## src/rtl/ext_bus_initiator.sv

```systemverilog
// Single-access initiator for an async SRAM-style bus (cs/re/we, shared db).
// Every bus pin is a flop, loaded from the next-state so phases start on the edge.
module ext_bus_initiator #(
  parameter int SETUP_CYC     = 1,
  parameter int WR_STROBE_CYC = 3,
  parameter int RD_STROBE_CYC = 3,
  parameter int HOLD_CYC      = 1,
  parameter int TURN_CYC      = 1
) (
  input  logic        xclk,
  input  logic        reset,
  input  logic        req_valid,
  output logic        req_ready,
  input  logic        req_write,
  input  logic [7:0]  req_addr,
  input  logic [15:0] req_wdata,
  output logic        rsp_valid,
  output logic [15:0] rsp_rdata,
  output logic        busy,
  output logic        cs,
  output logic        re,
  output logic        we,
  output logic [7:0]  ab,
  output logic [15:0] db_out,
  output logic        db_oe,
  input  logic [15:0] db_in
);
  localparam logic [3:0] SETUP_L = 4'(SETUP_CYC - 1);
  localparam logic [3:0] WR_L    = 4'(WR_STROBE_CYC - 1);
  localparam logic [3:0] RD_L    = 4'(RD_STROBE_CYC - 1);
  localparam logic [3:0] HOLD_L  = 4'(HOLD_CYC - 1);
  localparam logic [3:0] TURN_L  = 4'(TURN_CYC - 1);

  typedef enum logic [2:0] {IDLE, SETUP, STROBE, HOLD, TURN} state_t;

  state_t     state, nxt;
  logic [3:0] cnt, cnt_nxt;
  logic       wr_q;
  logic       accept, wr_d, in_bus, rd_sample;

  assign req_ready = (state == IDLE) && !reset;
  assign accept    = req_valid && req_ready;
  // the op bit must be visible on the accept edge, before wr_q is loaded
  assign wr_d      = accept ? req_write : wr_q;
  assign in_bus    = (nxt == SETUP) || (nxt == STROBE) || (nxt == HOLD);
  assign rd_sample = (state == STROBE) && (cnt == 4'd0) && !wr_q;

  always_comb begin
    nxt     = state;
    cnt_nxt = (cnt == 4'd0) ? 4'd0 : cnt - 4'd1;
    case (state)
      IDLE:   if (accept) begin nxt = SETUP; cnt_nxt = SETUP_L; end
      SETUP:  if (cnt == 4'd0) begin nxt = STROBE; cnt_nxt = wr_q ? WR_L : RD_L; end
      STROBE: if (cnt == 4'd0) begin nxt = HOLD; cnt_nxt = HOLD_L; end
      HOLD:   if (cnt == 4'd0) begin nxt = TURN; cnt_nxt = TURN_L; end
      TURN:   if (cnt == 4'd0) begin nxt = IDLE; cnt_nxt = 4'd0; end
      default: begin nxt = IDLE; cnt_nxt = 4'd0; end
    endcase
  end

  always_ff @(posedge xclk) begin
    if (reset) begin
      state     <= IDLE;
      cnt       <= 4'd0;
      wr_q      <= 1'b0;
      cs        <= 1'b1;
      re        <= 1'b1;
      we        <= 1'b1;
      ab        <= 8'h00;
      db_out    <= 16'h0000;
      db_oe     <= 1'b0;
      rsp_valid <= 1'b0;
      rsp_rdata <= 16'h0000;
      busy      <= 1'b0;
    end else begin
      state <= nxt;
      cnt   <= cnt_nxt;
      if (accept) begin
        wr_q   <= req_write;
        ab     <= req_addr;
        db_out <= req_wdata;
      end
      cs        <= !in_bus;
      we        <= !((nxt == STROBE) && wr_q);
      re        <= !((nxt == STROBE) && !wr_q);
      db_oe     <= in_bus && wr_d;
      rsp_valid <= (nxt == TURN) && (state != TURN);
      busy      <= (nxt != IDLE);
      if (rd_sample) rsp_rdata <= db_in;
    end
  end
endmodule

```

## config.mk

```make
export PLATFORM = asap7
export DESIGN_NAME = ext_bus_initiator
export DESIGN_NICKNAME = d
export VERILOG_FILES = /design/src/rtl/ext_bus_initiator.sv
export SDC_FILE = /design/constraint.sdc
export NUM_CORES = 1
export LEC_CHECK = 0
export BUFFER_PORTS_ARGS = -buffer_cell BUFx2_ASAP7_75t_R
export CAP_MARGIN = 25
export CORE_ASPECT_RATIO = 1.75
export CORE_MARGIN = 2.5
export CORE_UTILIZATION = 55
export CORNER = WC
export CTS_CLUSTER_DIAMETER = 8
export DETAILED_ROUTE_END_ITERATION = 12
export PLACE_DENSITY_LB_ADDON = 0.12
export REMOVE_ABC_BUFFERS = 1
export SLEW_MARGIN = 20
export SYNTH_ARGS = -nofsm -noshare
export SYNTH_HDL_FRONTEND = slang
export SYNTH_SLANG_ARGS = --single-unit
export TNS_END_PERCENT = 30
```

## constraint.sdc

```tcl
# times in ps, capacitances in fF
create_clock -name xclk -period 590 [get_ports xclk]
set_input_delay 177 -clock xclk [delete_from_list [all_inputs] [get_ports xclk]]
set_output_delay 177 -clock xclk [all_outputs]
set_load 0.5 [all_outputs]
```

# ---- Word level (Yosys, flattened, before mapping)
# Index checks and enable logic that the tools add are counted.
# W data, S select, Z words.
dict set report word_totals {
  in_bits 44
  word_cells 53
  reg_bits 54
}
dict set report classes {
  n_eq_ne 9
  n_reduce_logical 19
  addsub 1
  muxes 12
}
# cell count
set op_table {}
lappend op_table {{$mux W4} 4}
lappend op_table {{$mux W3} 5}
lappend op_table {{$pmux W3 S5} 1}
lappend op_table {{$eq A3 B2 Y1 const B} 4}
lappend op_table {{$pmux W4 S3} 1}
lappend op_table {{$logic_and A1 B1 Y1} 8}
lappend op_table {{$eq A3 B1 Y1 const B} 2}
lappend op_table {{$eq A3 B3 Y1 const B} 2}
lappend op_table {{$logic_not A1 Y1} 5}
lappend op_table {{$logic_not A4 Y1} 1}
lappend op_table {{$sub A4 B1 Y4 const B} 1}
lappend op_table {{$logic_not A3 Y1} 1}
lappend op_table {{$ne A3 B3 Y1 const B} 1}
lappend op_table {{$reduce_bool A3 Y1} 1}
lappend op_table {{$reduce_or A3 Y1} 1}
lappend op_table {{$logic_or A1 B1 Y1} 2}
lappend op_table {{$mux W1} 1}

# ---- Depth between registers and ports, before layout
# Gate-level depths: netlist of run 1.
dict set report depth {
  ltp_word 9
  ltp_mapped 7
  mapped_depth_nobuf 4
}

# ---- Least setup slack after synthesis of run 1
# Ideal clock, no wire load.
dict set report synth_path {
  kind {input to output}
  start {in reset}
  end {out req_ready}
  stages 4
  path_buffers 1
  arrival_ps 296.2
  slack_ps 116.8
  cell_sequence {INVx1 -> BUFx5 -> NAND2x1 -> NOR2x1}
}
dict set report synth_via {
  elab_chain_len 2
}
# element line_no
set synth_rtl {}
lappend synth_rtl {{start: declaration} 11} ;# input logic reset,
lappend synth_rtl {{$logic_not A1 Y1} 41} ;# assign req_ready = (state == IDLE) && !reset;
lappend synth_rtl {{$logic_and A1 B1 Y1} 41}
lappend synth_rtl {{end: declaration} 13} ;# output logic req_ready,
# Every way passes these cells.

# ---- Worst setup path after layout of run 1
dict set report layout_path {
  start {reg state[1]}
  end {out req_ready}
}
dict set report layout_via {
  elab_chain_len 2
}
# element line_no
set layout_rtl {}
lappend layout_rtl {{start: declaration} 36} ;# state_t state, nxt;
lappend layout_rtl {{start signal: assignment} 76} ;# state <= nxt;
lappend layout_rtl {{$logic_not A3 Y1} 41}
lappend layout_rtl {{$logic_and A1 B1 Y1} 41}
# Every way passes these cells.

==> reports/metrics.cfg, run 1 <==
[status]
status = complete, no violations

[timing]
grt_setup_unrepaired = false
min_period_over_period = 0.867
timing.final.ws_setup_ps = 78.2
hold_viol = 0
tightest_slew_ps = 200
min_period_ps = 512
setup_violations = 0
max_slew_margin = 0.376
fmax_mhz = 1950
drv_slew = 0
setup_tns_ps = 0
skew_ps = 5.94

[setup_path]
end_kind = primary output
arrival_ps = 335
critical_path_class = reg -> out
r2r_slack_ps = 150
critPathRequiredTime_ps = 413
cp-start-kind = register
critPathMaxFanout = 9

[cts]
cts_buffers = 5
tritoncts = built
cts-resized-gates = 0
post-cts-setup-buffers = 0
clk_pin_slew_ps = 41
cts_root_buf = BUFx4
cts_buffer_depth = 2
insertion_delay_ps = 84
htreeDepth = 2
ctsHoldBuffers = 0
clock-sinks = 54

[power]
power.switching_mw = 0.0601
p_per_area_nw_per_um2 = 4910
power.leakage_nw = 531
clock_power_share = 0.185
switching_share = 0.290
p_int_mw = 0.147
combPwrFrac = 0.281
ir_drop_v = 0.00170
p_seq_frac = 0.534

[layout]
fillers = 411
layout-drive-gt1-share = 0.394
diodes = 0
fin_nets = 400
area_growth_pct = 11.0

[synth]
synth_area_um2 = 38.1
synth_top_area_share = 0.414
yosysWarnings = 1
postSynthCellCount = 298
avgSynthCellArea_um2 = 0.128
synth_cell_types = 24
ys_seq_elements = 54
synth_top_cell_by_area = DFFHQNx1
seq_area_frac_synth = 0.414
synthTopCellsByArea = DFFHQNx1, BUFx6f, OA211x2

[job]
drv_cap = 0

[floorplanning]
core_region_area_um2 = 67.1
rows = 40
fp.dieH_um = 16.0
ios = 91
fp.dieW_um = 11.3
start_util = 0.567
die-area_um2 = 181

[route]
wl_m4_um = 109
drc = 0
drtIter0Drc = 37
viasPerCell = 5.79
wl_m2_um = 242
ant_nets = 0
wl_per_cell_um = 1.76
drt_first_pass_iters = 4
routed_wl_um = 765
wl_m3_um = 345
detailroute.via_count = 2519

[global_routing]
grt_pass1_wl_um = 1200
grt_max_degree = 44
busiest_layer = M3
grtUsageTotal = 0.0519
grt_pass1_vias = 2493
use_m4 = 0.0416
grt-ovfl-total = 0
m2_usage = 0.0873
m3_usage = 0.0959

[placed_design]
hpwlAfterDp_um = 618
gpl.final_weighted_congestion = 0.511
place.port_buffers = 90
dpl_worst_slack_ps = 91.9

[min_path]
min_path_type = reg -> reg

-- power by group through the flow --
stage	clock network (mW)	logic, mW	registers [mW]
after global placement	0	0.0587	0.114
after global routing	0.0416	0.0625	0.112
after floorplan	0	0.0394	0.113
final	0.0385	0.0582	0.111
after detailed placement	0	0.0592	0.114
after CTS	0.0393	0.0592	0.111
-- stage by stage --
stage / instances / hold WS (ps) / area, um^2 / power (mW) / util
3_3_place_gp: 429 / 82.8 / 41.6 / 0.173 / 0.620
2_1_floorplan: 255 / 77.9 / 32.3 / 0.153 / -
6_report: 435 / 79.2 / 42.2 / 0.207 / 0.630
3_5_place_dp: 429 / 82.8 / 41.6 / 0.174 / 0.620
5_1_grt: 435 / 82.8 / 42.2 / 0.216 / 0.630
4_1_cts: 435 / 80.2 / 42.2 / 0.209 / 0.630
-- path summary, 6_finish.rpt --
path / startpoint / endpoint / cells past startpoint
max reg2reg: state[1] / db_out[6] / 5
min: wr_q / re / 1
min reg2reg: wr_q / re / 1
max: state[1] / req_ready / 3
-- sequential cells by signal, summed over array words and instances, names as in the netlist --
signal	flops
we	1
wr_q	1
state	3
db_out	16
cs	1
cnt	4
rsp_valid	1
re	1
ab	8
db_oe	1
rsp_rdata	16
busy	1
-- layout by cell type (no fill, tap or decap), drive strengths merged --
master and n:
NOR2 20, OA21 2, INV 57, OR5 2
OAI21 1, NAND2 33, AND4 19, AND3 6
AND2 3, BUF 100, OR3 4, DFFHQN 54
AOI21 3, OA211 28, OR2 2, AO21 20
OR4 1
-- layer usage --
layer,part of all wire,vias up
M1,-,1045
M2,0.32,1286
M3,0.45,134
M4,0.14,54
M5,0.089,0
M6,0,0
M7,0,-
-- layout make-up --
cell class | instances | area (um^2) | share of cell area
Clock buffer | 6 | 0.627 | 0.0148
Inverter | 57 | 2.51 | 0.0594
Multi-Input combinational cell | 144 | 14.1 | 0.333
Sequential cell | 54 | 15.7 | 0.373
Tap cell | 80 | 2.33 | 0.0552
Timing Repair Buffer | 94 | 6.94 | 0.164
-- Yosys cell counts --
cell type and n:
INVx1 57, DFFHQNx1 54, NAND2x1 32, BUFx6f 30, OA211x2 28, AO21x1 20, NOR2x1 20, AND4x1 18
BUFx2 10, AND3x1 6, OR3x1 4, AOI21x1 3, AND2x2 2, BUFx12f 2, OA21x2 2, OR2x2 2
AND2x4 1, AND4x2 1, BUFx5 1, NAND2x2 1, OAI21x1 1, OR4x2 1, OR5x1 1, OR5x2 1
-- cell families (layout without fill, tap and decap cells) --
group,after synthesis,in the layout,synth area share
DFF,54,54,0.414
and+or+nand+nor,90,90,0.220
AOI/OAI and AO/OA,54,54,0.149
buffers and inverters,100,157,0.216
-- critical path, stage by stage (launching register included) --
cell	delay (ps)
DFFHQNx1	133
NAND2x2	54
NOR2x1	29
BUFx2	33
Power figures use the tool's default switching activity.
==> inputs of run 2 (changes only) <==
Clock period 590 ps to 630 ps, I/O delays scaled along.
==> run 2 against run 1 <==
Compared with the run above:
- die area stayed put
- largest cell class unchanged
- non-clock buffer count stayed put
- global-route usage is 0.058 points higher
- final cell count is 0.46% higher
- critical path depth is 2 higher
- design area is 1.5% higher
- clock skew is 0.39 ps lower
==> reports/metrics.cfg, run 2 (synthesized netlist as in run 1, its figures left out) <==
[status]
status = complete, no violations

[power]
power_mw = 0.214
power.leakage_nw = 545
p_per_area_nw_per_um2 = 4990
ir_drop_v = 0.00159

[layout]
fin_nets = 400
diodes = 0
final_common_cell = BUFx2
layout-drive-gt1-share = 0.398
area_growth_pct = 12.6
multi_input_area_um2 = 14.1
reg.largest.list = db_out: 16 flops, rsp_rdata: 16 flops, ab: 8 flops
seqCellArea_um2 = 15.7
fillers = 378
layout_common_cells = BUFx2, INVx1, DFFHQNx1
fin_cells = 437

[route]
drc = 0
routed_wl_um = 778
drtIter0Drc = 65
wl_per_cell_um = 1.78
detailroute.via_count = 2463
viasPerCell = 5.64
ant_nets = 0
drt_first_pass_iters = 3

[min_path]
holdPathStages = 1
holdPathEnd = re
min_path_type = reg -> reg
hp-start = wr_q

[placed_design]
hpwlAfterDp_um = 623
dp_cells = 429
gpl.final_weighted_congestion = 0.508
place.port_buffers = 90

[setup_path]
arrival_ps = 350
critPathRequiredTime_ps = 441
r2r_slack_ps = 174
cp-start-kind = input pin
end_kind = primary output
r2r_end = db_out[5]
critPathMaxFanout = 19
timing.rr.start = state[1]
critical_path_class = in -> out
worstRegToRegCells = 5

[timing]
tightest_slew_ps = 190
min_period_over_period = 0.856
setup_violations = 0
hold_viol = 0
min_period_ps = 539
max_slew_margin = 0.406
fmax_mhz = 1850
drv_slew = 0
grt_setup_unrepaired = false
setup_tns_ps = 0
skew_ps = 5.55

[cts]
cts_buffers = 5
cts_buffer_depth = 2
clock-sinks = 54
insertion_delay_ps = 84
clk_pin_slew_ps = 43
cts-resized-gates = 0
cts_root_buf = BUFx4
ctsHoldBuffers = 0
tritoncts = built
post-cts-setup-buffers = 0
htreeDepth = 2

[global_routing]
grt_pass1_wl_um = 1210
grt_max_degree = 29
grt-ovfl-total = 0
grt_pass1_vias = 2456
grtUsageTotal = 0.0524

[floorplanning]
fp.dieH_um = 16.0
start_util = 0.567
core_region_area_um2 = 67.1
fp.dieW_um = 11.3
rows = 40
die-area_um2 = 181
ios = 91

[job]
drv_cap = 0

run 2: area by class of cell:
class / instances / area share
clock buffer: 8 / 0.0296
inverter: 57 / 0.0585
multi-input combinational: 144 / 0.328
sequential: 54 / 0.367
tap: 80 / 0.0544
timing repair buffer: 94 / 0.162
run 2: critical path, stage by stage:
cell,delay [ps]
BUFx2,26
INVx2,36
NAND2x1,41
NOR2x1,23
BUFx2,33
run 2: worst max-delay path by stage:
stage	start	endpoint
after floorplan	reset	req_ready
after global placement	reset	req_ready
after detailed placement	reset	req_ready
after CTS	reset	req_ready
after global routing	reset	req_ready
final	reset	req_ready
run 2: metrics by stage:
| stage | worst slack [ps] | hold slack [ps] | utilization | area [um^2] |
|---|---|---|---|---|
| floorplan | 44.4 | 77.9 | - | 32.3 |
| global placement | 91.0 | 81.1 | 0.620 | 41.6 |
| detailed placement | 88.8 | 82.3 | 0.620 | 41.6 |
| CTS | 88.2 | 82.0 | 0.639 | 42.9 |
| global route | 81.7 | 83.0 | 0.639 | 42.9 |
| finish | 90.9 | 80.6 | 0.639 | 42.9 |
run 2: report_power, final:
group | internal (mW) | leakage [nW] | switching, mW | total [mW]
Sequential | 0.0956 | 145 | 0.00795 | 0.104
Combinational | 0.0282 | 375 | 0.0261 | 0.0547
Clock | 0.0312 | 24.3 | 0.0244 | 0.0556
run 2: routing by layer:
| metal | global-route usage | up-vias | wire length (um) |
|---|---|---|---|
| M7 | 0 | - | 0 |
| M6 | 0 | 0 | 0 |
| M5 | 0.0389 | 0 | 86 |
| M4 | 0.0407 | 59 | 101 |
| M3 | 0.0938 | 131 | 335 |
| M2 | 0.0879 | 1226 | 255 |
| M1 | - | 1047 | - |
==> inputs of run 3 (changes only) <==
Settings changed: CORE_UTILIZATION 55 to 52.
Clock period 630 ps to 530 ps, I/O delays scaled along.
==> run 3 against run 2 <==
Compared with the run above:
- hold slack lost 1.8 ps
- final cell count grew 0.46%
- global-route usage shrank 0.10 points
- sequential power grew 18%
- register-to-register slack lost 78 ps
- total power grew 8.5%
- first-iteration DRC count shrank 29%
- core utilization shrank 4.4 points
- count of clock-buffer cells in the layout shrank 1
==> reports/metrics.cfg, run 3 (synthesized netlist as in run 1, its figures left out) <==
[timing]
hold_ws_ps = 78.8
setup_violations = 0
min_period_over_period = 0.933
hold_viol = 0
grt_setup_unrepaired = false
tightest_slew_ps = 176
min_period_ps = 495
skew_ps = 5.02
setup_tns_ps = 0
max_slew_margin = 0.450
fmax_mhz = 2020
drv_slew = 0

[power]
p_seq_frac = 0.531
power.switching_mw = 0.0676
ir_drop_v = 0.00170
power.leakage_nw = 530
combPwrFrac = 0.282
power_mw = 0.232
switching_share = 0.291
p_int_mw = 0.164
p_per_area_nw_per_um2 = 5480
clock_power_share = 0.186

[setup_path]
timing.rr.start = state[1]
startpoint = state[0]
critPathMaxFanout = 9
cp-start-kind = register
arrival_ps = 336
end_kind = primary output
r2r_slack_ps = 96
critPathRequiredTime_ps = 371
critical_path_class = reg -> out

[route]
ant_nets = 0
wl_m3_um = 321
wl_m4_um = 120
drt_first_pass_iters = 2
drtIter0Drc = 46
viasPerCell = 5.66
wl_per_cell_um = 1.80
drc = 0
wl_m2_um = 274
routed_wl_um = 790
detailroute.via_count = 2485

[layout]
fillers = 406
layout-drive-gt1-share = 0.398
layout_common_cells = BUFx2, INVx1, DFFHQNx1
fin_cells = 439
seqCellArea_um2 = 15.7
fin_area_um2 = 42.3
diodes = 0
final_common_cell = BUFx2
reg.largest.list = db_out: 16 flops, rsp_rdata: 16 flops, ab: 8 flops
multi_input_area_um2 = 14.1
fin_nets = 401
area_growth_pct = 11.2

[placed_design]
post_dp_cell_area_um2 = 41.7
gpl.final_weighted_congestion = 0.515
hpwlAfterDp_um = 619
place.port_buffers = 90
dp_cells = 432

[global_routing]
grt-ovfl-total = 0
grt_max_degree = 44
grtUsageTotal = 0.0514
grt_pass1_vias = 2421
grt_pass1_wl_um = 1230

[cts]
cts_buffers = 5
clock-sinks = 54
cts_buffer_depth = 2
clk_pin_slew_ps = 40
insertion_delay_ps = 83
cts-resized-gates = 0
ctsHoldBuffers = 0
post-cts-setup-buffers = 0
htreeDepth = 2
tritoncts = built
cts_root_buf = BUFx4

[job]
drv_cap = 0

[floorplanning]
die-area_um2 = 187
core_region_area_um2 = 71.1
fp.dieW_um = 11.5
start_util = 0.535
ios = 91
fp.dieH_um = 16.3
rows = 41

[min_path]
min_path_type = reg -> reg
hp-start = wr_q

[status]
status = complete, no violations

## run 3: per-stage QoR
stage	utilization	setup slack, ps
finish	0.595	35.4
global route	0.595	17.8
CTS	0.595	33.6
detailed placement	0.586	73.1
global placement	0.586	77.2
floorplan	-	4.41
## run 3: routing by layer
metal,vias to the layer above,track usage,share of wire
M7,-,0,0
M6,2,0,0
M5,4,0.0311,0.092
M4,49,0.0462,0.15
M3,140,0.0865,0.41
M2,1242,0.0933,0.35
M1,1048,-,-
## run 3: path summary, 6_finish.rpt
path | endpoint | cells after the start
worst max register to register | ab[5] | 5
worst min register to register | re | 1
worst max-delay path | req_ready | 3
worst min-delay path | re | 1
## run 3: layout make-up
class                   instances  area share
clock buffers                   7      0.0155
inverters                      57      0.0592
multi-input cells             144       0.332
flip-flops and latches         54       0.372
well taps                      82      0.0565
repair buffers                 95       0.164
## run 3: critical path, cell delays in order, from the launching register on
cell	delay [ps]
DFFHQNx1	131
NAND2x2	57
NOR2x1	29
BUFx2	33
## run 3: power groups by stage
| stage | clock network, mW | registers [mW] | logic, mW |
|---|---|---|---|
| final | 0.0433 | 0.123 | 0.0656 |
| after global routing | 0.0470 | 0.124 | 0.0705 |
| after CTS | 0.0444 | 0.123 | 0.0668 |
| after detailed placement | 0 | 0.127 | 0.0665 |
| after global placement | 0 | 0.127 | 0.0661 |
| after floorplan | 0 | 0.126 | 0.0438 |
